$ cat src/rtl/doorlock_pkg.sv
// Shared types and constants for the door lock keypad controller.
// Latency: n/a (declarations only).
// Backpressure: n/a (declarations only).
package doorlock_pkg;

  typedef enum logic [2:0] {
    IDLE,
    ENTRY,
    CHECK,
    OPEN,
    NEWPW,
    LOCKOUT
  } state_t;

  localparam logic [3:0] KEY_CLEAR  = 4'hA;
  localparam logic [3:0] KEY_ENTER  = 4'hB;
  localparam logic [3:0] KEY_CHANGE = 4'hC;

  localparam int DIGIT_CNT_W = 3;
  localparam logic [DIGIT_CNT_W-1:0] DIGITS_FULL = DIGIT_CNT_W'(4);

  // Keys 0..9 are digits; A..C are commands; D..F are ignored.
  function automatic logic is_digit(input logic [3:0] k);
    return (k <= 4'd9);
  endfunction

endpackage

$ cat src/rtl/doorlock_pw_cmp.sv
// Compares the 4-nibble keypad entry against the stored code.
// Latency: purely combinational, zero cycles.
// Backpressure: none; always produces a result.
module doorlock_pw_cmp (
  input  logic [15:0] entry,
  input  logic [15:0] stored,
  output logic        match
);

  logic [3:0] nib_eq;

  // Per-digit equality so a mismatch in any position rejects the code.
  always_comb begin
    nib_eq = '0;
    for (int i = 0; i < 4; i++) begin
      nib_eq[i] = (entry[4*i +: 4] == stored[4*i +: 4]);
    end
  end

  assign match = &nib_eq;

endmodule

$ cat src/rtl/doorlock_ctrl.sv
// Keypad door lock: code entry, unlock window, code change and failure lockout.
// Latency: outputs registered, one cycle after the key strobe; code check takes one extra cycle.
// Backpressure: none; keys arriving in CHECK, OPEN (except CHANGE) or LOCKOUT are dropped.
module doorlock_ctrl
  import doorlock_pkg::*;
#(
  parameter int          UNLOCK_CYCLES  = 50_000_000,
  parameter int          LOCKOUT_CYCLES = 150_000_000,
  parameter int          MAX_FAIL       = 3,
  parameter logic [15:0] DEFAULT_PW     = 16'h1234
) (
  input  logic                   clk,
  input  logic                   rst,
  input  logic                   key_valid,
  input  logic [3:0]             key_code,
  output logic                   unlocked,
  output logic                   locked_out,
  output logic [DIGIT_CNT_W-1:0] digit_cnt,
  output logic [2:0]             fail_cnt,
  output logic                   change_mode,
  output logic                   err_pulse
);

  // One shared down-counter serves both the unlock window and the lockout.
  localparam int TMR_MAX = (UNLOCK_CYCLES > LOCKOUT_CYCLES) ? UNLOCK_CYCLES : LOCKOUT_CYCLES;
  localparam int TMR_W   = (TMR_MAX > 1) ? $clog2(TMR_MAX) : 1;
  // Loaded with N-1: the output is set on the loading edge and cleared on the edge that sees zero.
  localparam logic [TMR_W-1:0] UNLOCK_LOAD  = TMR_W'(UNLOCK_CYCLES - 1);
  localparam logic [TMR_W-1:0] LOCKOUT_LOAD = TMR_W'(LOCKOUT_CYCLES - 1);
  localparam logic [2:0]       MAX_FAIL_C   = 3'(MAX_FAIL);

  state_t           state;
  logic [15:0]      entry_buf;
  logic [15:0]      stored_pw;
  logic [TMR_W-1:0] timer;
  logic             pw_match;

  logic             key_dig;
  logic             key_clr;
  logic             key_ent;
  logic             key_chg;
  logic             buf_full;
  logic [2:0]       fail_inc;
  logic             fail_trip;

  assign key_dig   = key_valid && is_digit(key_code);
  assign key_clr   = key_valid && (key_code == KEY_CLEAR);
  assign key_ent   = key_valid && (key_code == KEY_ENTER);
  assign key_chg   = key_valid && (key_code == KEY_CHANGE);
  assign buf_full  = (digit_cnt == DIGITS_FULL);
  // fail_cnt stays below MAX_FAIL outside LOCKOUT, so the increment cannot overflow.
  assign fail_inc  = fail_cnt + 3'd1;
  assign fail_trip = (fail_inc >= MAX_FAIL_C);

  doorlock_pw_cmp u_pw_cmp (
    .entry  (entry_buf),
    .stored (stored_pw),
    .match  (pw_match)
  );

  // Main controller: state, entry buffer, stored code, timer and all registered outputs.
  always_ff @(posedge clk or posedge rst) begin
    if (rst) begin
      state       <= IDLE;
      entry_buf   <= '0;
      stored_pw   <= DEFAULT_PW;
      timer       <= '0;
      unlocked    <= 1'b0;
      locked_out  <= 1'b0;
      digit_cnt   <= '0;
      fail_cnt    <= '0;
      change_mode <= 1'b0;
      err_pulse   <= 1'b0;
    end else begin
      err_pulse <= 1'b0;
      case (state)
        IDLE, ENTRY: begin
          if (key_dig) begin
            state <= ENTRY;
            if (!buf_full) begin
              entry_buf <= {entry_buf[11:0], key_code};
              digit_cnt <= digit_cnt + DIGIT_CNT_W'(1);
            end
          end else if (key_clr) begin
            entry_buf   <= '0;
            digit_cnt   <= '0;
            change_mode <= 1'b0;
            state       <= IDLE;
          end else if (key_ent) begin
            if (buf_full) begin
              state <= CHECK;
            end else begin
              // Short entry counts as a failed attempt.
              entry_buf <= '0;
              digit_cnt <= '0;
              err_pulse <= 1'b1;
              fail_cnt  <= fail_inc;
              if (fail_trip) begin
                state      <= LOCKOUT;
                locked_out <= 1'b1;
                timer      <= LOCKOUT_LOAD;
              end else begin
                state <= IDLE;
              end
            end
          end
        end

        CHECK: begin
          entry_buf <= '0;
          digit_cnt <= '0;
          if (pw_match) begin
            fail_cnt <= '0;
            unlocked <= 1'b1;
            timer    <= UNLOCK_LOAD;
            state    <= OPEN;
          end else begin
            err_pulse <= 1'b1;
            fail_cnt  <= fail_inc;
            if (fail_trip) begin
              state      <= LOCKOUT;
              locked_out <= 1'b1;
              timer      <= LOCKOUT_LOAD;
            end else begin
              state <= IDLE;
            end
          end
        end

        OPEN: begin
          if (key_chg) begin
            unlocked    <= 1'b0;
            change_mode <= 1'b1;
            entry_buf   <= '0;
            digit_cnt   <= '0;
            timer       <= '0;
            state       <= NEWPW;
          end else if (timer == '0) begin
            unlocked <= 1'b0;
            state    <= IDLE;
          end else begin
            timer <= timer - 1'b1;
          end
        end

        NEWPW: begin
          if (key_dig) begin
            if (!buf_full) begin
              entry_buf <= {entry_buf[11:0], key_code};
              digit_cnt <= digit_cnt + DIGIT_CNT_W'(1);
            end
          end else if (key_clr) begin
            entry_buf   <= '0;
            digit_cnt   <= '0;
            change_mode <= 1'b0;
            state       <= IDLE;
          end else if (key_ent) begin
            entry_buf <= '0;
            digit_cnt <= '0;
            if (buf_full) begin
              stored_pw   <= entry_buf;
              change_mode <= 1'b0;
              state       <= IDLE;
            end else begin
              // Short new code is rejected but is not a failed unlock attempt.
              err_pulse <= 1'b1;
            end
          end
        end

        LOCKOUT: begin
          if (timer == '0) begin
            locked_out <= 1'b0;
            fail_cnt   <= '0;
            state      <= IDLE;
          end else begin
            timer <= timer - 1'b1;
          end
        end

        default: state <= IDLE;
      endcase
    end
  end

endmodule

$ cat config.mk
export PLATFORM = asap7
export DESIGN_NAME = doorlock_ctrl
export DESIGN_NICKNAME = d
export VERILOG_FILES = /design/src/rtl/doorlock_pkg.sv /design/src/rtl/doorlock_pw_cmp.sv /design/src/rtl/doorlock_ctrl.sv
export SDC_FILE = /design/constraint.sdc
export NUM_CORES = 1
export LEC_CHECK = 0
export BUFFER_PORTS_ARGS = -buffer_cell BUFx3_ASAP7_75t_R
export CORE_MARGIN = 0.5
export CORE_UTILIZATION = 35
export CORNER = BC
export CTS_BUF_LIST = BUFx4_ASAP7_75t_R BUFx8_ASAP7_75t_R
export DETAILED_ROUTE_END_ITERATION = 10
export SETUP_SLACK_MARGIN = 20.0
export SLEW_MARGIN = 5
export SYNTH_ARGS = -nofsm -noshare
export SYNTH_HDL_FRONTEND = slang
export SYNTH_SLANG_ARGS = --single-unit
$ cat constraint.sdc
# times in ps, capacitances in fF
create_clock -name clk -period 320 [get_ports clk]
set_input_delay 64 -clock clk [delete_from_list [all_inputs] [get_ports clk]]
set_output_delay 64 -clock clk [all_outputs]
set_load 0.5 [all_outputs]
==> reports/results.tsv, run 1 <==
stage	metric	value	unit
logic_synthesis	netlist_area	66.9	um2
setup_path	worstSetupStartpointType	flip-flop	
logic_synthesis	avgSynthCellArea	0.144	um2
sta	tightest_slew	136	ps
finish	nNetsFinal	553	
route	post_drt_wl_per_cell	1.96	um
sta	fmax	3730	MHz
sta	setup_tns	0	ps
global_route	grt_overflow	0	
floorplan	die_height	14.8	um
finish	diodes	0	
global_route	grt_max_degree	54	
clocking	cts_hold_buf	0	
clocking	clk_latency	48	ps
global_route	grt_pass1_vias	4234	
place	place_area	73.1	um2
setup_path	worst-r2r-setup-slack	52	ps
finish	final_layout_size_suffix_gt1_share	26.3	%
pwr	peakVddDrop	2.13	mV
route	vias	4632	
clocking	cts_buffer_depth	2	
floorplan	core.rowCount	51	
clocking	cts_inserted_buffers	9	
sta	slew_headroom	57.6	%
logic_synthesis	yosys_register_bits	73	
route	routed_wl	1280	um
pwr	power_density	6670	nW/um2
setup_path	required	363	ps
logic_synthesis	ys_warn_count	1	
route	dr.pass1.iters	3	
clocking	post-cts-setup-buffers	0	
clocking	clk_root_buffer_cell	BUFx4	
logic_synthesis	synth_cell_types	37	
finish	regArea	27.7	um2
sta	setup_viol	0	
finish	multi_input_area	35.4	um2
outcome	status	completed	
sta	finalCriticalPeriod	268	ps
logic_synthesis	synthArstFlopShare	100	%
pwr	p_leak	44.3	nW
floorplan	io_pins	17	
setup_path	cp_max_fo	14	
floorplan	start_util	35.3	%
logic_synthesis	ys_seq_area_share	41.4	%
sta	period_share	83.7	%
clocking	cts_sinks	73	
place	place_congestion	0.574	
place	port_buffers	16	
route	antenna_left	0	
setup_path	cp.arrival	311	ps
floorplan	dieArea	220	um2
sta	finClkSkew	3.19	ps
sta	hold_violations	0	
route	viasPerCell	7.09	
global_route	grt_pass1_wl	2080	um
logic_synthesis	synth_top_area_share	41.4	%
finish	fin_area	74.8	um2
flow_run	cap_violations	0	
logic_synthesis	synth_cells	464	
global_route	grt_use_total	7.22	%
floorplan	die_w	14.8	um
clocking	htree_levels	3	
sta	slew_violations	0	
clocking	cts.clk_slew.worst_paths	18	ps
finish	fill_cells	916	
route	drc_errors	0	
setup_path	crit_type	reg -> reg	
setup_path	worstSetupEndpointType	flip-flop	
hold_path	hp-class	in -> async	
place	dp_hpwl	919	um
sta	rsz0062_at_grt	false	
logic_synthesis	synthTopCellsByArea	DFFASRHQNx1, AOI21x1, AND2x2, AND3x1, XNOR2x2	
logic_synthesis	synthFlopType	DFFASRHQNx1	
logic_synthesis	synth_area_leader_cell	DFFASRHQNx1	
clocking	cts_resized	0	
clocking	cts_tree	built	
floorplan	core	190	um2
finish	areaGrowthSynthToFinish	11.7	%
route	drt-initial-drc-count	138	
[worst max-delay path: stages (launching register included)]
cell         delay, ps
DFFASRHQNx1         60
AND4x1              48
AND5x2              44
NAND2x2             23
AND2x2              36
AND3x1              20
OR4x1               26
[area by class of cell]
class	instances	share of cell area [%]
clock buffers	12	1.83
clock inverters	4	0.429
inverters	38	2.26
multi-input cells	328	47.4
flip-flops and latches	73	37.0
well taps	102	3.98
tie cells	73	4.27
repair buffers	23	2.85
[routing by layer]
layer | track usage [%] | vias to the layer above | routed length (um)
M7 | 0 | - | 0
M6 | 0 | 0 | 0
M5 | 0.862 | 2 | 14
M4 | 2.58 | 23 | 101
M3 | 14.2 | 225 | 642
M2 | 17.6 | 2647 | 520
M1 | - | 1735 | -
[state kept, by name, indices dropped and copies added (netlist names), 3 cells and up]
name,flops
timer,28
entry_buf,16
stored_pw,16
digit_cnt,3
fail_cnt,3
state,3
[kinds of logic (layout without fill, tap and decap cells)]
group                  Yosys count  in the layout  share of synthesized area [%]
other                            1             73                         0.0654
AND/OR/NAND/NOR                163            163                           23.1
XOR/XNOR                        18             18                           4.31
buffers and inverters           62             77                           5.64
flip-flops                      73             73                           41.4
AO/OA/AOI/OAI                  147            147                           25.5
[final timing paths]
| kind | startpoint | endpoint | cells past startpoint |
|---|---|---|---|
| worst min-delay path | rst | entry_buf[9]$_DFFE_PP0P_ | 2 |
| min in group clk | key_code[3] | entry_buf[3]$_DFFE_PP0P_ | 3 |
| worst max-delay path | timer[1]$_DFFE_PP0P_ | timer[23]$_DFFE_PP0P_ | 6 |
| max in group asynchronous | rst | timer[0]$_DFFE_PP0P_ | 3 |
| worst max register to register | timer[1]$_DFFE_PP0P_ | timer[23]$_DFFE_PP0P_ | 6 |
| worst min register to register | locked_out$_DFFE_PP0P_ | locked_out$_DFFE_PP0P_ | 1 |
[power breakdown]
part | total [mW] | internal [mW] | leakage, nW | switching [mW]
clock | 0.236 | 0.109 | 1.29 | 0.127
combinational | 0.0264 | 0.00448 | 34.7 | 0.0219
sequential | 0.236 | 0.236 | 8.34 | 0
[layout by cell type (no fill, tap or decap), drive strengths merged]
master     instances
OR2                4
AND3              35
AOI211             3
AND5               9
OA31               4
NAND2             19
AO31               2
XNOR2             18
OAI22              1
AND4              10
OR3               29
AOI221             1
AO21              31
AO221              4
OR5                2
AO32               2
AOI21             47
AO22               1
OR4                6
NOR2              11
AND2              36
BUF               35
DFFASRHQN         73
NAND3              2
TIEHI             73
OA22               5
OA211              4
OA21              26
OAI21             16
INV               42
[synthesized netlist by cell type (5+ instances only)]
master / count
OR4x1: 6
OA22x2: 5
INVx1: 37
AO21x1: 31
DFFASRHQNx1: 73
NOR2x1: 11
AND2x2: 35
OA21x2: 26
AND5x1: 7
AND4x1: 8
AND3x1: 35
NAND2x1: 18
OR3x1: 29
OAI21x1: 16
XNOR2x2: 18
BUFx2: 16
AOI21x1: 47
[per-stage QoR]
stage               utilization (%)  instances  setup WS, ps  power (mW)  hold WS [ps]
detailed placement             38.5        637          52.1       0.269          40.8
floorplan                         -        536          59.2       0.265          38.3
global placement               38.5        637          53.9       0.269          40.2
CTS                            39.4        653          54.6       0.503          29.0
global route                   39.4        653          45.4       0.515          24.8
finish                         39.4        653          52.0       0.499          27.2
(Power assumes the default switching activity.)
==> run 2, diff against run 1 <==
==> constraint.sdc (replaced) <==
# times in ps, capacitances in fF
create_clock -name clk -period 230 [get_ports clk]
set_input_delay 46 -clock clk [delete_from_list [all_inputs] [get_ports clk]]
set_output_delay 46 -clock clk [all_outputs]
set_load 0.5 [all_outputs]
==> run 2 against run 1 <==
  * Via count up 9.2%
  * Global-route usage up 0.53 points
  * Sequential power is 39% higher
  * Cell count increased by 14%
  * Critical path depth grew 1
  * Core utilization up 5.1 points
  * Critical path type unchanged
  * Critical endpoint is now timer[17]$_DFFE_PP0P_
  * Worst setup slack worse by 36 ps
  * Sequential share of layout area fell by 4.2 points
==> reports/results.tsv, run 2 (same netlist as run 1, synthesis figures left out) <==
stage	metric	value	unit
setup_path	required	265	ps
clocking	htree_levels	3	
setup_path	path_buf_inv	2	
pwr	p_leak	57.9	nW
pwr	peakVddDrop	3.14	mV
finish	areaGrowthSynthToFinish	26.2	%
sta	hold_violations	0	
setup_path	cp_max_fo	4	
floorplan	core	190	um2
setup_path	worst-r2r-setup-slack	16	ps
route	drt-initial-drc-count	111	
floorplan	dieArea	220	um2
finish	final_layout_size_suffix_gt1_share	38.9	%
route	drc_errors	0	
clocking	cts_buffer_depth	2	
setup_path	worstSetupEndpointType	flip-flop	
sta	setup_ws	15.7	ps
global_route	grt_use_total	7.75	%
pwr	finalPower	0.685	mW
flow_run	cap_violations	0	
route	routed_wl	1370	um
place	place_congestion	0.560	
setup_path	worstReg2RegEnd	timer[17]$_DFFE_PP0P_	
floorplan	io_pins	17	
sta	fmax	4670	MHz
sta	setup_viol	0	
setup_path	worstSetupStartpointType	flip-flop	
clocking	clk_root_buffer_cell	BUFx4	
clocking	cts_inserted_buffers	9	
pwr	power_density	8120	nW/um2
finish	most-common-layout-cells	BUFx3, DFFASRHQNx1, TIEHIx1	
outcome	status	completed	
finish	largest_register_ffs	28	
floorplan	core.rowCount	51	
clocking	cts_sinks	73	
clocking	clk_latency	48	ps
finish	final_common_cell	BUFx3	
sta	setup_tns	0	ps
route	viasPerCell	6.82	
clocking	cts_tree	built	
route	vias	5058	
setup_path	reg2reg_depth	7	
sta	finClkSkew	2.98	ps
setup_path	cp_top_family	simple AND/OR/NAND/NOR gates	
place	port_buffers	16	
place	dp_hpwl	962	um
setup_path	worstPathCellList	AND4x2 -> AND5x2 -> BUFx3 -> BUFx6f -> AND4x2 -> OR3x1 -> OA31x2	
setup_path	crit_top_cell	AND4x2	
finish	reg_top3	timer x28, entry_buf x16, stored_pw x16	
finish	nNetsFinal	642	
sta	tightest_slew	91.1	ps
finish	diodes	0	
setup_path	cp_slowest_stage_delay	45	ps
setup_path	cpMaxStageDelayCell	DFFASRHQNx1	
global_route	grt_max_degree	49	
floorplan	die_w	14.8	um
setup_path	crit_type	reg -> reg	
setup_path	cp.arrival	249	ps
clocking	cts.clk_slew.worst_paths	19	ps
setup_path	regToRegStartpoint	timer[6]$_DFFE_PP0P_	
floorplan	start_util	35.3	%
global_route	grt_pass1_wl	2250	um
sta	finalCriticalPeriod	214	ps
route	dr.pass1.iters	4	
global_route	grt_pass1_vias	4652	
sta	slew_headroom	71.5	%
place	post-place-ws	5.07	ps
route	post_drt_wl_per_cell	1.85	um
sta	period_share	93.2	%
finish	regMostFlops	timer	
hold_path	hp-class	in -> async	
global_route	grt_overflow	0	
sta	rsz0062_at_grt	true	
route	antenna_left	0	
floorplan	die_height	14.8	um
sta	slew_violations	0	
run 2: cell types whose count changed in the layout (fill, tap and decap cells not counted), sizes merged:
cell  before  now
BUF       35  121
INV       42   44
OA21      26   27
run 2: worst reg2reg max path, stage by stage, from the launching register on:
cell and delay, ps:
DFFASRHQNx1 45, AND4x2 33, AND5x2 37, BUFx3 18
BUFx6f 13, AND4x2 23, OR3x1 12, OA31x2 20
run 2: power by group:
group	internal, mW	total, mW	switching (mW)	leakage, nW
Sequential	0.328	0.328	0	8.34
Clock	0.129	0.318	0.188	1.21
Combinational	0.00855	0.0397	0.0311	48.4
run 2: through the flow:
step           util [%]  hold slack (ps)  instances  cell area, um2
6_report           44.5             5.98        742            84.4
5_1_grt            44.5             1.99        742            84.4
3_5_place_dp       41.3             40.2        686            78.3
3_3_place_gp       41.3             39.8        686            78.3
4_1_cts            43.5             4.12        724            82.5
2_1_floorplan         -             38.2        536            71.2
run 2: how the worst max path moves through the flow:
stage / start / to / slack, ps / cells past startpoint
CTS: timer[6]$_DFFE_PP0P_ / timer[18]$_DFFE_PP0P_ / 15 / 7
detailed placement: key_code[3] / entry_buf[6]$_DFFE_PP0P_ / 5 / 8
global route: timer[25]$_DFFE_PP0P_ / timer[18]$_DFFE_PP0P_ / 12 / 7
floorplan: timer[0]$_DFFE_PP0P_ / timer[15]$_DFFE_PP0P_ / 5 / 7
finish: timer[6]$_DFFE_PP0P_ / timer[17]$_DFFE_PP0P_ / 16 / 7
global placement: key_valid / timer[17]$_DFFE_PP0P_ / 8 / 9
run 2: area by class of cell:
class | instances | area [um2]
clock buffers | 10 | 1.09
clock inverters | 6 | 0.510
fillers | 939 | 105
inverters | 38 | 1.72
multi-input cells | 329 | 36.7
flip-flops and latches | 73 | 27.7
well taps | 102 | 2.97
tie cells | 73 | 3.19
repair buffers | 111 | 10.6
run 2: routing by layer:
metal	track usage, %	share of wire, %	vias up	wire length (um)
M5	1.27	1.5	0	20
M2	18.3	39	2906	537
M7	0	0	-	0
M3	15.9	52	212	712
M6	0	0	0	0
M4	2.26	7.2	25	98
M1	-	-	1915	-
run 2: timing repair:
action | CTS | global route
setup endpoints to repair | 39 | 36
resized for setup | 13 | 7
pin swaps | 14 | 18
cloned | 2 | 0
setup buffers | 20 | 18
hold buffers | 0 | 0
==> run 3, diff against run 2 <==
--- a/config.mk
+++ b/config.mk
@@ -5,7 +5,9 @@
 export SDC_FILE = /design/constraint.sdc
 export NUM_CORES = 1
 export LEC_CHECK = 0
+export ABC_AREA = 0
 export BUFFER_PORTS_ARGS = -buffer_cell BUFx3_ASAP7_75t_R
+export CORE_ASPECT_RATIO = 1.1
 export CORE_MARGIN = 0.5
 export CORE_UTILIZATION = 35
 export CORNER = BC
==> run 3 against run 2 <==
  * Critical path depth is the same
  * Core utilization grew 1.0 points
  * Fmax shrank 1.4%
  * Worst hold slack gained 6.5 ps
  * Highest routed layer unchanged
==> reports/results.tsv, run 3 (same netlist as run 1, synthesis figures left out) <==
stage	metric	value	unit
pwr	peakVddDrop	3.39	mV
setup_path	required	268	ps
setup_path	regToRegStartpoint	timer[6]$_DFFE_PP0P_	
sta	hold_violations	0	
sta	finClkSkew	3.89	ps
sta	tightest_slew	98.4	ps
global_route	grt_overflow	0	
finish	reg_top3	timer x28, entry_buf x16, stored_pw x16	
finish	regMostFlops	timer	
route	viasPerCell	6.87	
pwr	p_leak	59.3	nW
clocking	cts_tree	built	
sta	fmax	4600	MHz
clocking	cts_sinks	73	
finish	nNetsFinal	646	
finish	fill_cells	936	
finish	largest_register_ffs	28	
place	port_buffers	16	
floorplan	core	188	um2
setup_path	critPathLaunch	timer[6]$_DFFE_PP0P_	
clocking	clk_root_buffer_cell	BUFx4	
sta	slew_headroom	69.2	%
setup_path	cp.arrival	256	ps
pwr	finalPower	0.703	mW
route	drc_errors	0	
setup_path	worstSetupEndpointType	flip-flop	
floorplan	die_height	15.5	um
clocking	clk_latency	50	ps
sta	rsz0062_at_grt	true	
finish	diodes	0	
setup_path	crit_type	reg -> reg	
floorplan	start_util	35.6	%
finish	final_layout_size_suffix_gt1_share	39.0	%
setup_path	worstSetupStartpointType	flip-flop	
clocking	cts.clk_slew.worst_paths	20	ps
route	vias	5152	
floorplan	core.rowCount	53	
floorplan	dieArea	220	um2
sta	finalCriticalPeriod	217	ps
sta	hold_slack	12.5	ps
flow_run	cap_violations	0	
place	dp_hpwl	1020	um
floorplan	io_pins	17	
setup_path	cp_max_fo	8	
sta	setup_ws	12.6	ps
finish	utilization	45.5	%
global_route	grt_use_total	8.39	%
clocking	cts_inserted_buffers	9	
sta	setup_viol	0	
route	post_drt_wl_per_cell	1.96	um
pwr	power_density	8230	nW/um2
outcome	status	completed	
global_route	grt_pass1_vias	4798	
place	place_congestion	0.560	
sta	slew_violations	0	
route	dr.pass1.iters	4	
global_route	grt_max_degree	37	
clocking	htree_levels	3	
sta	period_share	94.5	%
finish	final_common_cell	BUFx3	
clocking	cts_buffer_depth	2	
finish	areaGrowthSynthToFinish	27.8	%
clocking	cts_hold_buf	0	
finish	most-common-layout-cells	BUFx3, DFFASRHQNx1, TIEHIx1	
global_route	grt_pass1_wl	2360	um
hold_path	hp-class	in -> async	
place	post-place-ws	5.05	ps
floorplan	die_w	14.2	um
route	routed_wl	1470	um
route	antenna_left	0	
route	drt-initial-drc-count	122	
sta	setup_tns	0	ps
run 3: through the flow:
step	instances	instance area (um2)
after floorplan	536	71.2
after global placement	693	78.7
after detailed placement	693	78.7
after CTS	741	84.3
after global routing	750	85.5
final	750	85.5
run 3: timing repair:
item | CTS | global route
setup buffers | 29 | 8
setup endpoints to repair | 41 | 47
pin swaps | 14 | 19
cloned | 3 | 1
resized for setup | 15 | 12
endpoints found under the hold margin | 0 | 0
run 3: cell type report:
class	instances	area [um2]	share of cell area, %
clock buffers	10	1.09	1.28
flip-flops and latches	73	27.7	32.4
clock inverters	6	0.802	0.938
multi-input cells	330	36.8	43.0
tie cells	73	3.19	3.73
well taps	106	3.09	3.62
repair buffers	114	11.2	13.1
inverters	38	1.72	2.01
run 3: worst max-delay path, stage by stage (launching register included):
cell and delay, ps:
DFFASRHQNx1 46, AND4x2 34, AND5x2 40, AOI211x1 23, BUFx3 20, AO21x1 16, NAND2x1 7, AO221x1 19
run 3: metal layers:
layer	track usage (%)	wire (um)	share of wire, %	up-vias
M4	1.58	96	6.5	34
M3	17.8	791	54	265
M1	-	-	-	1924
M6	0	0	0	0
M2	19.3	552	38	2929
M5	2.02	28	1.9	0
M7	0	0	0	-
run 3: worst paths after layout:
kind / to / slack [ps] / cells past startpoint
min in group clk: entry_buf[3]$_DFFE_PP0P_ / 13 / 3
max reg2reg: timer[15]$_DFFE_PP0P_ / 13 / 7
max: timer[15]$_DFFE_PP0P_ / 13 / 7
min: stored_pw[6]$_DFFE_PP0P_ / 12 / 2
min reg2reg: locked_out$_DFFE_PP0P_ / 40 / 1
max in group asynchronous: state[1]$_DFFE_PP0P_ / 152 / 3
run 3: power breakdown:
part / switching [mW] / total, mW / internal (mW)
Sequential: 0 / 0.328 / 0.328
Clock: 0.202 / 0.336 / 0.134
Combinational: 0.0314 / 0.0400 / 0.00848
Total: 0.233 / 0.703 / 0.470
